===== src/rtl/bit_count_engine.sv =====
// Sequential bit counter: popcount, zero count, trailing-zero and leading-zero count
// by shifting the operand one position per clock through a three-state FSM.
module bit_count_engine #(
    parameter int N = 16
) (
    input  logic                     clk,
    input  logic                     areset_n,
    input  logic                     start,
    input  logic [1:0]               mode,
    input  logic [N-1:0]             data_in,
    output logic                     busy,
    output logic                     done,
    output logic [$clog2(N+1)-1:0]   result
);

    localparam int CW = $clog2(N+1);
    localparam logic [CW-1:0] N_CW = CW'(N);
    localparam logic [CW-1:0] ONE  = CW'(1);

    typedef enum logic [1:0] {
        IDLE = 2'b00,
        SCAN = 2'b01,
        DONE = 2'b10
    } state_t;

    state_t          state;
    state_t          state_nx;
    logic [N-1:0]    sreg;
    logic [CW-1:0]   count;
    logic [CW-1:0]   idx;
    logic [1:0]      mode_q;
    logic            scan_end;

    // Popcount modes stop once no set bits remain; zero-run modes stop on the first set bit or after N.
    always_comb begin
        scan_end = 1'b0;
        case (mode_q)
            2'b00, 2'b01: scan_end = (sreg == '0);
            2'b10:        scan_end = sreg[0]   || (idx == N_CW);
            default:      scan_end = sreg[N-1] || (idx == N_CW);
        endcase
    end

    always_comb begin
        state_nx = state;
        case (state)
            IDLE:    if (start)    state_nx = SCAN;
            SCAN:    if (scan_end) state_nx = DONE;
            DONE:    if (!start)   state_nx = IDLE;
            default:               state_nx = IDLE;
        endcase
    end

    always_ff @(posedge clk) begin
        if (!areset_n) state <= IDLE;
        else           state <= state_nx;
    end

    always_ff @(posedge clk) begin
        if (!areset_n) begin
            sreg   <= '0;
            count  <= '0;
            idx    <= '0;
            mode_q <= 2'b00;
        end else begin
            case (state)
                IDLE: begin
                    if (start) begin
                        sreg   <= (mode == 2'b01) ? ~data_in : data_in;
                        count  <= '0;
                        idx    <= '0;
                        mode_q <= mode;
                    end
                end
                SCAN: begin
                    if (!scan_end) begin
                        if (!mode_q[1]) begin
                            count <= count + CW'(sreg[0]);
                            sreg  <= sreg >> 1;
                        end else begin
                            count <= count + ONE;
                            idx   <= idx + ONE;
                            sreg  <= mode_q[0] ? (sreg << 1) : (sreg >> 1);
                        end
                    end
                end
                default: ;
            endcase
        end
    end

    assign busy   = (state == SCAN);
    assign done   = (state == DONE);
    assign result = count;

endmodule

===== config.mk =====
export PLATFORM = ihp-sg13g2
export DESIGN_NAME = bit_count_engine
export DESIGN_NICKNAME = d
export VERILOG_FILES = /design/src/rtl/bit_count_engine.sv
export SDC_FILE = /design/constraint.sdc
export NUM_CORES = 1
export LEC_CHECK = 0
export ABC_AREA = 0
export ABC_CLOCK_PERIOD_IN_PS = 1700
export BUFFER_PORTS_ARGS = -buffer_cell sg13g2_buf_1
export CAP_MARGIN = 25
export CORE_MARGIN = 20
export CORE_UTILIZATION = 52
export CTS_CLUSTER_SIZE = 8
export DETAILED_ROUTE_END_ITERATION = 6
export PLACE_DENSITY = 0.74
export SLEW_MARGIN = 15
export SYNTH_ARGS = -nofsm -noshare
export SYNTH_HDL_FRONTEND = slang
export SYNTH_SLANG_ARGS = --single-unit

===== constraint.sdc =====
create_clock -name clk -period 1.7 [get_ports clk]
set_input_delay 0.085 -clock clk [delete_from_list [all_inputs] [get_ports clk]]
set_output_delay 0.085 -clock clk [all_outputs]
set_load 0.1 [all_outputs]

Word-level counts from Yosys, hierarchy flattened
Cells that the tools add are included.
- register bits after elaboration: 30
- latch bits: 0
- bits in writable memories: 0
- memory bits (read-only): 0
- input bits: 21
- word-level logic and storage cells: 49
- memories: 0
- add/subtract/negate cells: 3
- multipliers: 0
- divide/modulo/power cells: 0
- $lt $le $gt $ge: 0
- eq/ne operators: 11
- shift operators: 0
- muxes and demuxes: 18
- bitwise operators: 1
- reductions and logical operators: 11
- operators by type and width (cell ; number):
    $mux 16 ; 5
    $pmux 16 s2 ; 1
    $mux 5 ; 5
    $pmux 5 s2 ; 2
    $logic_not 16->1 ; 1
    $not 16->16 ; 1
    $add 5x1->5 const B ; 2
    $eq 2x1->1 const B ; 3
    $mux 2 ; 3
    $ne 2x2->1 const B ; 3
    $pmux 2 s3 ; 1
    $reduce_and 3->1 ; 2
    $add 5x1->5 ; 1
    $eq 5x5->1 const B ; 1
    $eq 2x2->1 const B ; 2
    $logic_not 2->1 ; 2
    $ne 2x1->1 const B ; 2
    $reduce_and 4->1 ; 1
    $logic_or 1x1->1 ; 2
    $pmux 1 s2 ; 1
    $reduce_and 2->1 ; 1
    $reduce_bool 2->1 ; 1
    $reduce_or 2->1 ; 1

Depth between registers and ports, before layout
Gate-level depths: netlist (run 1).
- depth in word-level cells: 5
- depth in mapped cells: 7
- gate-level depth less buffers: 6

Worst setup path before layout (run 1)
No wires, ideal clock.
- kind: register to register
- start point: register count[0] (netlist: result[0])
- end point: register count[4] (netlist: result[4])
- setup time: 119 ps
- arrival: 1107 ps
- data required time: 1581 ps
- path slack: 475 ps
- stages on the path, launching flop included: 5
- path through: dfrbpq_1 > o21ai_1 > nor2_1 > nand4_1 > mux2_1
- longest elaborated chain between the ends: 4
- RTL lines (item ; RTL line ; text):
    start: declaration ; 29 ; logic [CW-1:0] count;
    start signal: assignment ; 78 ; count <= count + CW'(sreg[0]);
    start signal: assignment ; 81 ; count <= count + ONE;
    $add 5x1->5 (on tied branches) ; 78, 81 ;
    $mux 5 * ; 77 ; if (!mode_q[1]) begin
    $mux 5 * ; 76 ; if (!scan_end) begin
    $pmux 5 s2 * ; 66 ; case (state)
Mark *: on every way between the ends. The rest lies on a longest branch, timed or not. The select of a mux whose other input is x is not followed.
A chain may end at the register's enable or synchronous reset.

Final worst setup path (run 1)
- start point: register mode_q[0]
- end point: register sreg[0]
- longest elaborated chain between the ends: 5
- RTL lines (item ; RTL line ; text):
    start: declaration ; 31 ; logic [1:0] mode_q;
    start signal: assignment ; 72 ; mode_q <= mode;
    $eq 2x1->1 or $logic_not 2->1 (tied branches) ; 37 ; case (mode_q)
    $reduce_or 2->1 ; 37 ;
    $pmux 1 s2 ; 37 ;
    $ne 2x2->1 (no source line) ; -- ;
    $reduce_and 3->1 (no source line) ; -- ;
    end signal: assignment ; 69 ; sreg <= (mode == 2'b01) ? ~data_in : data_in;
    end signal: assignment ; 79 ; sreg <= sreg >> 1;
    end signal: assignment ; 83 ; sreg <= mode_q[0] ? (sreg << 1) : (sreg >> 1);
    end: declaration ; 28 ; logic [N-1:0] sreg;
Several ways; a longest one is shown, not always the timed one. The select of a mux whose other input is x is not followed.

==> impl_results.md, run 1 <==
- Worst vdd ir: 3589 uV
- Core Rows: 21
- Final-report setup violation count: 0
- Max Slew Vio Count: 0
- Unique cell type count in the Yosys netlist: 27
- Final nets: 318
- Leak: 164.9 nW
- Final hold viol count: 0
- Grt total ovfl: 0
- Clock Latency Late Sink: 0.22 ns
- IO Pins: 28
- Post-synthesis sequential area ratio: 41.63%
- First-pass GRT wire length: 10250 um
- Most crowded layer after global routing: Metal2
- Die height: 122.4 um
- Cell area power density: 416.8 nW/um2
- Port bufs: 27
- Post-synth top cells: dfrbpq_1 (30), nand2b_1 (22), a21oi_1 (21)
- Longest Clk Path Bufs: 2
- P&R area growth vs syn: 16.08%
- Worst-case clock skew: 0.003095 ns
- Final HPWL DP: 4722 um
- Hold WS: 0.1109 ns
- R2R depth: 7
- Total power: 1.708 mW
- Top post-synthesis cells by area: dfrbpq_1 (42%), mux2_1 (9.3%), xnor2_1 (6.6%)
- Die Wd: 122.4 um
- GP Congestion: 0.4933
- Vias/cell: 5.741
- Metal4 Use GR: 0%
- Initial antenna violation count: 0
- Post-CTS Setup Bufs: 0
- Drt wl/cell: 20.57 um
- Ys flop type: dfrbpq_1
- Hold depth: 2
- Yosys top cell by area: dfrbpq_1
- Max-cap viol count: 0
- Final ANT Viol Nets: 0
- Worst slew margin: 83.15%
- Reg clk slew, reported paths: 0.04 ns
- # DRC: 0
- Synthesized instance count: 226
- Most frequent cell after synthesis: dfrbpq_1
- Root buffer cell: buf_4
- Synth warnings: 1
- Worst EP arrival: 1.52 ns
- Vias in the first global route: 1740
- Worst path required time: 1.79 ns
- Yosys top cell area share: 41.63%
- CTS tree: done
- Critical path fanouts, max: 8
- GR Metal2 Demand/Resource: 15.16%
- Fin cells: 297
- Core area: 6516 um2
- Initial DRC count: 59
- CP Class: flop to flop
- Mean Syn Cell Area: 15.62 um2
- Global Route Metal3 Usage: 8.986%
- Hold-fix buffers at CTS: 0
- Cell Area, Synth: 3531 um2
- Worst-Margin Slew: 0.4226 ns
- GRT Total Usage: 5.837%
- Share of layout cells above drive strength 1: 3.704%
- Hold Crit Class: input port to flop
- RSZ-0062 raised after global routing: no
- Flip-flop and latch area: 1470 um2
- Fillers: 356
- Die ar.: 14980 um2
- Clk sink count: 30
- Setup_tns: 0 ns
- Initial Util: 54.19%
- Setup crit start kind: flop
- Fin crit share: 84.48%
- Via Count: 1705
- Status: completed
- ANT cells: 0
- H-Tree Depth: 3
- Fmax: 696.3 MHz
- Multi-input gate area: 1889 um2
- Initial DRT Pass Iterations: 4
- FF+latch count, synth: 30
- Final WL: 6108 um
- Final worst path period need: 1.436 ns
- Max-fanout violation count: 0
- Largest net degree at the start of global routing: 9
- Quantity of gates resized following cts: 0
- Num CTS Buffers: 9
- Tapcell Cnt: 0
- DP Cell Count: 286
- Critical Path End Type: flop
cell usage in the layout (no fill, tap or decap), types with 3 or more instances in the layout:
cell,instances
o21ai_1,8
and2_1,6
mux2_1,18
a21oi_1,21
buf_1,45
nor4_1,4
tiehi,30
inv_1,12
nor3_1,4
nand3_1,4
or2_1,3
dfrbpq_1,30
a22oi_1,18
nand2_1,6
a221oi_1,6
nor2b_1,20
nor2_1,6
buf_4,9
nand2b_1,22
xnor2_1,16
critical path: stages, from the launching register on:
cell and delay, ns:
dfrbpq_1 0.25, mux2_1 0.19, a21o_2 0.15, a221oi_1 0.16, buf_1 0.19, buf_1 0.18
a22oi_1 0.10, a21oi_1 0.09
sequential cells by signal, summed over array words and instances (netlist names):
signal and flops:
idx 5, mode_q 2, result 5, sreg 16, state 2
layer usage:
layer	share of wire (%)	vias to the layer above	wire (um)
Metal1	-	927	-
Metal2	55	766	3361
Metal3	44	12	2706
Metal4	0.67	0	41
Metal5	0	-	0
through the flow:
| stage | setup slack [ns] | cell area (um2) | util [%] |
|---|---|---|---|
| floorplan | 0.4746 | 3741 | - |
| global placement | 0.3475 | 3957 | 60.74 |
| detailed placement | 0.2887 | 3957 | 60.74 |
| CTS | 0.2751 | 4099 | 62.91 |
| global route | 0.1394 | 4099 | 62.91 |
| finish | 0.2638 | 4099 | 62.91 |
cells by family (layout without fill, tap and decap cells):
group,after synthesis,after routing,share of synthesized area [%]
buf+inv,24,66,4.677
compound gates,54,54,15.86
other cells,1,30,0.2056
flops,30,30,41.63
simple gates,81,81,20.97
xor+xnor,18,18,7.401
mux,18,18,9.252
final timing paths:
check / slack, ns / startpoint / endpoint
worst max-delay path: 0.26 / mode_q[0]$_SDFFE_PN0P_ / sreg[0]$_SDFFE_PN0P_
worst min-delay path: 0.11 / areset_n / state[1]$_SDFFE_PN0P_
worst max register to register: 0.26 / mode_q[0]$_SDFFE_PN0P_ / sreg[0]$_SDFFE_PN0P_
worst min register to register: 0.33 / idx[4]$_SDFFE_PN0P_ / idx[4]$_SDFFE_PN0P_
cell type report:
| class | instances | area share [%] |
|---|---|---|
| Multi-Input combinational cell | 171 | 46.08 |
| Sequential cell | 30 | 35.86 |
| Timing Repair Buffer | 45 | 7.968 |
| Tie cell | 30 | 5.312 |
| Clock buffer | 9 | 3.187 |
| Inverter | 10 | 1.328 |
| Clock inverter | 2 | 0.2656 |
power breakdown:
| part | switching, mW | internal, mW | total, mW |
|---|---|---|---|
| Sequential | 0.0330 | 1.02 | 1.05 |
| Clock | 0.170 | 0.197 | 0.367 |
| Combinational | 0.155 | 0.137 | 0.292 |
Power figures use the tool's default switching activity.
==> run 2: changes to the inputs <==
--- a/config.mk
+++ b/config.mk
@@ -6,7 +6,7 @@
 export NUM_CORES = 1
 export LEC_CHECK = 0
 export ABC_AREA = 0
-export ABC_CLOCK_PERIOD_IN_PS = 1700
+export ABC_CLOCK_PERIOD_IN_PS = 1500
 export BUFFER_PORTS_ARGS = -buffer_cell sg13g2_buf_1
 export CAP_MARGIN = 25
 export CORE_MARGIN = 20
==> constraint.sdc (replaced) <==
create_clock -name clk -period 1.5 [get_ports clk]
set_input_delay 0.075 -clock clk [delete_from_list [all_inputs] [get_ports clk]]
set_output_delay 0.075 -clock clk [all_outputs]
set_load 0.1 [all_outputs]
==> impl_results.md, run 2 (same netlist as run 1, synthesis figures left out) <==
- ANT cells: 0
- Worst path required time: 1.59 ns
- Cell area power density: 470.2 nW/um2
- Worst path cell trace: nor4_1 > and4_1 > a221oi_1 > buf_2 > buf_1 > nand2b_1 > a21oi_1
- IO Pins: 28
- First-pass GRT wire length: 10360 um
- CP max stage cell: and4_1
- Max-cap viol count: 0
- Final nets: 324
- Die ar.: 14980 um2
- Final ANT Viol Nets: 0
- Clk sink count: 30
- Final WL: 6193 um
- Max Slew Vio Count: 0
- Register with the most flip-flops: sreg
- Hold Crit Class: input port to flop
- DP Cell Count: 291
- P&R area growth vs syn: 17.52%
- Port bufs: 27
- Setup crit start kind: flop
- Worst EP arrival: 1.45 ns
- Root buffer cell: buf_4
- RSZ-0062 raised after global routing: no
- Fin cells: 303
- Via Count: 1704
- Core area: 6516 um2
- Longest Clk Path Bufs: 2
- Total power: 1.951 mW
- Worst vdd ir: 3548 uV
- CP Class: flop to flop
- Core Rows: 21
- Share of layout cells above drive strength 1: 4.950%
- GRT Total Usage: 5.951%
- Vias in the first global route: 1773
- Status: completed
- Final worst path period need: 1.364 ns
- WL Metal4: 60 um
- Worst-case clock skew: 0.005335 ns
- Commonest non-fill, non-tap cells in the layout: buf_1 (47), dfrbpq_1 (30), tiehi (30)
- Final HPWL DP: 4861 um
- Worst Setup SP: sreg[5]$_SDFFE_PN0P_
- Max-fanout violation count: 0
- Wire length on Metal2: 3388 um
- Commonest non-fill, non-tap cell in the layout: buf_1
- Worst-Margin Slew: 0.4204 ns
- H-Tree Depth: 3
- Largest net degree at the start of global routing: 9
- Die Wd: 122.4 um
- DP Area: 3999 um2
- Initial DRT Pass Iterations: 4
- Max stage delay on crit path: 0.23 ns
- Clock Latency Late Sink: 0.22 ns
- Fmax: 732.9 MHz
- Critical Path End Type: flop
- Leak: 161.1 nW
- Worst slew margin: 83.23%
- Number of flip-flops in the largest register: 16
- Flip-flop and latch area: 1470 um2
- Initial antenna violation count: 0
- Critical path fanouts, max: 8
- Fillers: 367
- Fin crit share: 90.96%
- Initial Util: 54.19%
- Grt total ovfl: 0
- RR Startpoint: sreg[5]$_SDFFE_PN0P_
- # DRC: 0
- Final hold viol count: 0
- CTS tree: done
- Tapcell Cnt: 0
- Hold-fix buffers at CTS: 0
- Die height: 122.4 um
- Vias/cell: 5.624
- Drt wl/cell: 20.44 um
- GP Congestion: 0.4953
- Final-report setup violation count: 0
- Setup_tns: 0 ns
- Metal3 wire length: 2743 um
- Reg clk slew, reported paths: 0.04 ns
- Final Instance Area: 4150 um2
- Num CTS Buffers: 9
- Hold WS: 0.1127 ns
- Initial DRC count: 104
- Multi-input gate area: 1889 um2
- Hold Startpoint: areset_n
[run 2: cell count changes in the layout (fill, tap and decap cells not counted)]
cell   delta
buf_2     +4
buf_1     +2
[run 2: cell type report]
| class | instances | area share (%) |
|---|---|---|
| multi-input combinational | 171 | 45.52 |
| sequential | 30 | 35.42 |
| timing repair buffer | 51 | 9.095 |
| tie | 30 | 5.247 |
| clock buffer | 9 | 3.148 |
| inverter | 10 | 1.312 |
| clock inverter | 2 | 0.2624 |
[run 2: path summary, 6_finish.rpt]
| path | endpoint | slack, ns | cells after the start |
|---|---|---|---|
| hold reg to reg | idx[4]$_SDFFE_PN0P_ | 0.33 | 2 |
| setup / recovery | sreg[4]$_SDFFE_PN0P_ | 0.14 | 7 |
| hold / removal | mode_q[0]$_SDFFE_PN0P_ | 0.11 | 2 |
| setup reg to reg | sreg[4]$_SDFFE_PN0P_ | 0.14 | 7 |
[run 2: stage by stage]
stage,utilization (%),setup WS [ns]
2_1_floorplan,-,0.2746
5_1_grt,63.69,0.04313
4_1_cts,63.55,0.04325
3_5_place_dp,61.38,0.05771
3_3_place_gp,61.38,0.1269
6_report,63.69,0.1356
[run 2: where the power goes]
part	switching [mW]	total [mW]	internal, mW
registers	0.0351	1.19	1.15
logic	0.182	0.343	0.162
clock network	0.198	0.421	0.223
[run 2: routing by layer]
metal	GRT usage, %	share of wire (%)
Metal2	15.16	55
Metal3	9.379	44
Metal4	0	0.97
Metal5	0	0
[run 2: critical path, delay by kind of cell (launching register included)]
family	cells	cell delay [ns]
simple gates	3	0.54
buf+inv	2	0.28
compound gates	2	0.20
flops	1	0.20
[run 2: repair_timing]
| action | CTS | global route |
|---|---|---|
| setup buffers | 0 | 1 |
| setup endpoints to repair | 0 | 12 |
| resized for setup | 0 | 1 |
| endpoints found under the hold margin | 0 | 0 |
==> run 3: changes to the inputs <==
==> constraint.sdc (replaced) <==
create_clock -name clk -period 1.5 [get_ports clk]
set_input_delay 0.3 -clock clk [delete_from_list [all_inputs] [get_ports clk]]
set_output_delay 0.3 -clock clk [all_outputs]
set_load 0.1 [all_outputs]
==> impl_results.md, run 3 (same netlist as run 1, synthesis figures left out) <==
- Place WS: 0.09650 ns
- Commonest non-fill, non-tap cells in the layout: buf_1 (46), dfrbpq_1 (30), tiehi (30)
- Final WL: 6210 um
- Hold endpoint: idx[4]$_SDFFE_PN0P_
- P&R area growth vs syn: 17.47%
- Final core occ: 63.66%
- Cell area power density: 469.8 nW/um2
- CP max stage cell: dfrbpq_1
- Multi-input gate area: 1889 um2
- Num CTS Buffers: 9
- Die Wd: 122.4 um
- Fin crit share: 91.77%
- ANT cells: 0
- Die height: 122.4 um
- Max-cap viol count: 0
- Longest Clk Path Bufs: 2
- GR Metal2 Demand/Resource: 16.15%
- Hold depth: 2
- First-pass GRT wire length: 10490 um
- Hold Startpoint: idx[4]$_SDFFE_PN0P_
- Worst path cell trace: mux2_1 > a21o_2 > a221oi_1 > buf_2 > buf_1 > a22oi_1 > a21oi_1
- Max Slew Vio Count: 0
- Number of flip-flops in the largest register: 16
- Critical Path End Type: flop
- Flip-flop and latch area: 1470 um2
- RSZ-0062 raised after global routing: no
- Share of layout cells above drive strength 1: 4.967%
- Global Route Metal3 Usage: 9.426%
- Worst EP arrival: 1.47 ns
- R2r setup slk: 0.12 ns
- Fmax: 726.4 MHz
- Leak: 158.8 nW
- Final-report setup violation count: 0
- RR Startpoint: sreg[0]$_SDFFE_PN0P_
- Drt wl/cell: 20.56 um
- Status: completed
- Largest net degree at the start of global routing: 9
- Core area: 6516 um2
- Port bufs: 27
- Clk sink count: 30
- CP delay by family, top: compound AO/OA/AOI/OAI gates
- # DRC: 0
- Final hold viol count: 0
- Reg clk slew, reported paths: 0.04 ns
- Final setup margin: 0.1234 ns
- Grt total ovfl: 0
- CTS tree: done
- Vias in the first global route: 1800
- H-Tree Depth: 3
- Worst Setup SP: sreg[0]$_SDFFE_PN0P_
- Register with the most flip-flops: sreg
- Fillers: 375
- Initial antenna violation count: 0
- Initial DRT Pass Iterations: 4
- IO Pins: 28
- Hold Crit Class: flop to flop
- Vias/cell: 5.642
- Final HPWL DP: 4793 um
- GP Congestion: 0.4867
- Tapcell Cnt: 0
- Core Rows: 21
- Setup crit start kind: flop
- Die ar.: 14980 um2
- Setup_tns: 0 ns
- Max stage delay on crit path: 0.24 ns
- Initial DRC count: 75
- Root buffer cell: buf_4
- R2R depth: 7
- Final worst path period need: 1.377 ns
- Worst-Margin Slew: 0.4236 ns
- Clock Latency Late Sink: 0.23 ns
- Worst slew margin: 83.10%
- Critical path fanouts, max: 8
- CP Class: flop to flop
- GRT Total Usage: 6.177%
- Via Count: 1704
- Post-CTS Setup Bufs: 0
- Worst vdd ir: 5442 uV
- R2R Path End: sreg[3]$_SDFFE_PN0P_
- Final ANT Viol Nets: 0
- Commonest non-fill, non-tap cell in the layout: buf_1
- Most crowded layer after global routing: Metal2
- Final nets: 323
- Worst path required time: 1.60 ns
- Metal4 Use GR: 0%
- Max-fanout violation count: 0
- Initial Util: 54.19%
- Worst-case clock skew: 0.006853 ns
- Critical path buffers and inverters: 2
[run 3: metal layers]
metal / wire, um / vias to the layer above
Metal1: - / 936
Metal5: 0 / -
Metal3: 2709 / 27
Metal2: 3409 / 741
Metal4: 91 / 0
[run 3: worst max path at each step]
stage	slack (ns)	endpoint	cells past startpoint
2_1_floorplan	0.27	result[4]$_SDFFE_PN0P_	4
3_3_place_gp	0.16	sreg[13]$_SDFFE_PN0P_	7
3_5_place_dp	0.1	sreg[3]$_SDFFE_PN0P_	7
4_1_cts	0.08	sreg[3]$_SDFFE_PN0P_	7
5_1_grt	0.005	sreg[5]$_SDFFE_PN0P_	7
6_report	0.12	sreg[3]$_SDFFE_PN0P_	7
[run 3: repair_timing]
item / 4_1_cts / 5_1_grt
gates resized for setup: 0 / 1
hold buffers: 0 / 0
setup endpoints to repair: 0 / 8
[run 3: layout make-up]
cell class | instances | share of cell area, %
multi-input combinational | 171 | 45.54
sequential | 30 | 35.43
timing repair buffer | 50 | 9.055
tie | 30 | 5.249
clock buffer | 9 | 3.150
inverter | 10 | 1.312
clock inverter | 2 | 0.2625
[run 3: worst reg2reg max path: cells and delay by family, from the launching register on]
kind | cells | stage delay [ns]
buf+inv | 2 | 0.32
mux | 1 | 0.14
flops | 1 | 0.24
compound gates | 4 | 0.55
[run 3: through the flow]
stage	instance area, um2	hold WS (ns)	power (mW)	std cells
detailed placement	4004	0.3097	1.535	291
floorplan	3741	0.2889	1.453	255
finish	4148	0.3187	1.949	302
global placement	4004	0.3097	1.530	291
global route	4148	0.3148	2.038	302
CTS	4146	0.3237	1.951	302
[run 3: report_power, final]
group | total [mW] | switching [mW] | internal [mW]
logic | 0.339 | 0.178 | 0.161
registers | 1.19 | 0.0367 | 1.15
clock network | 0.421 | 0.199 | 0.223
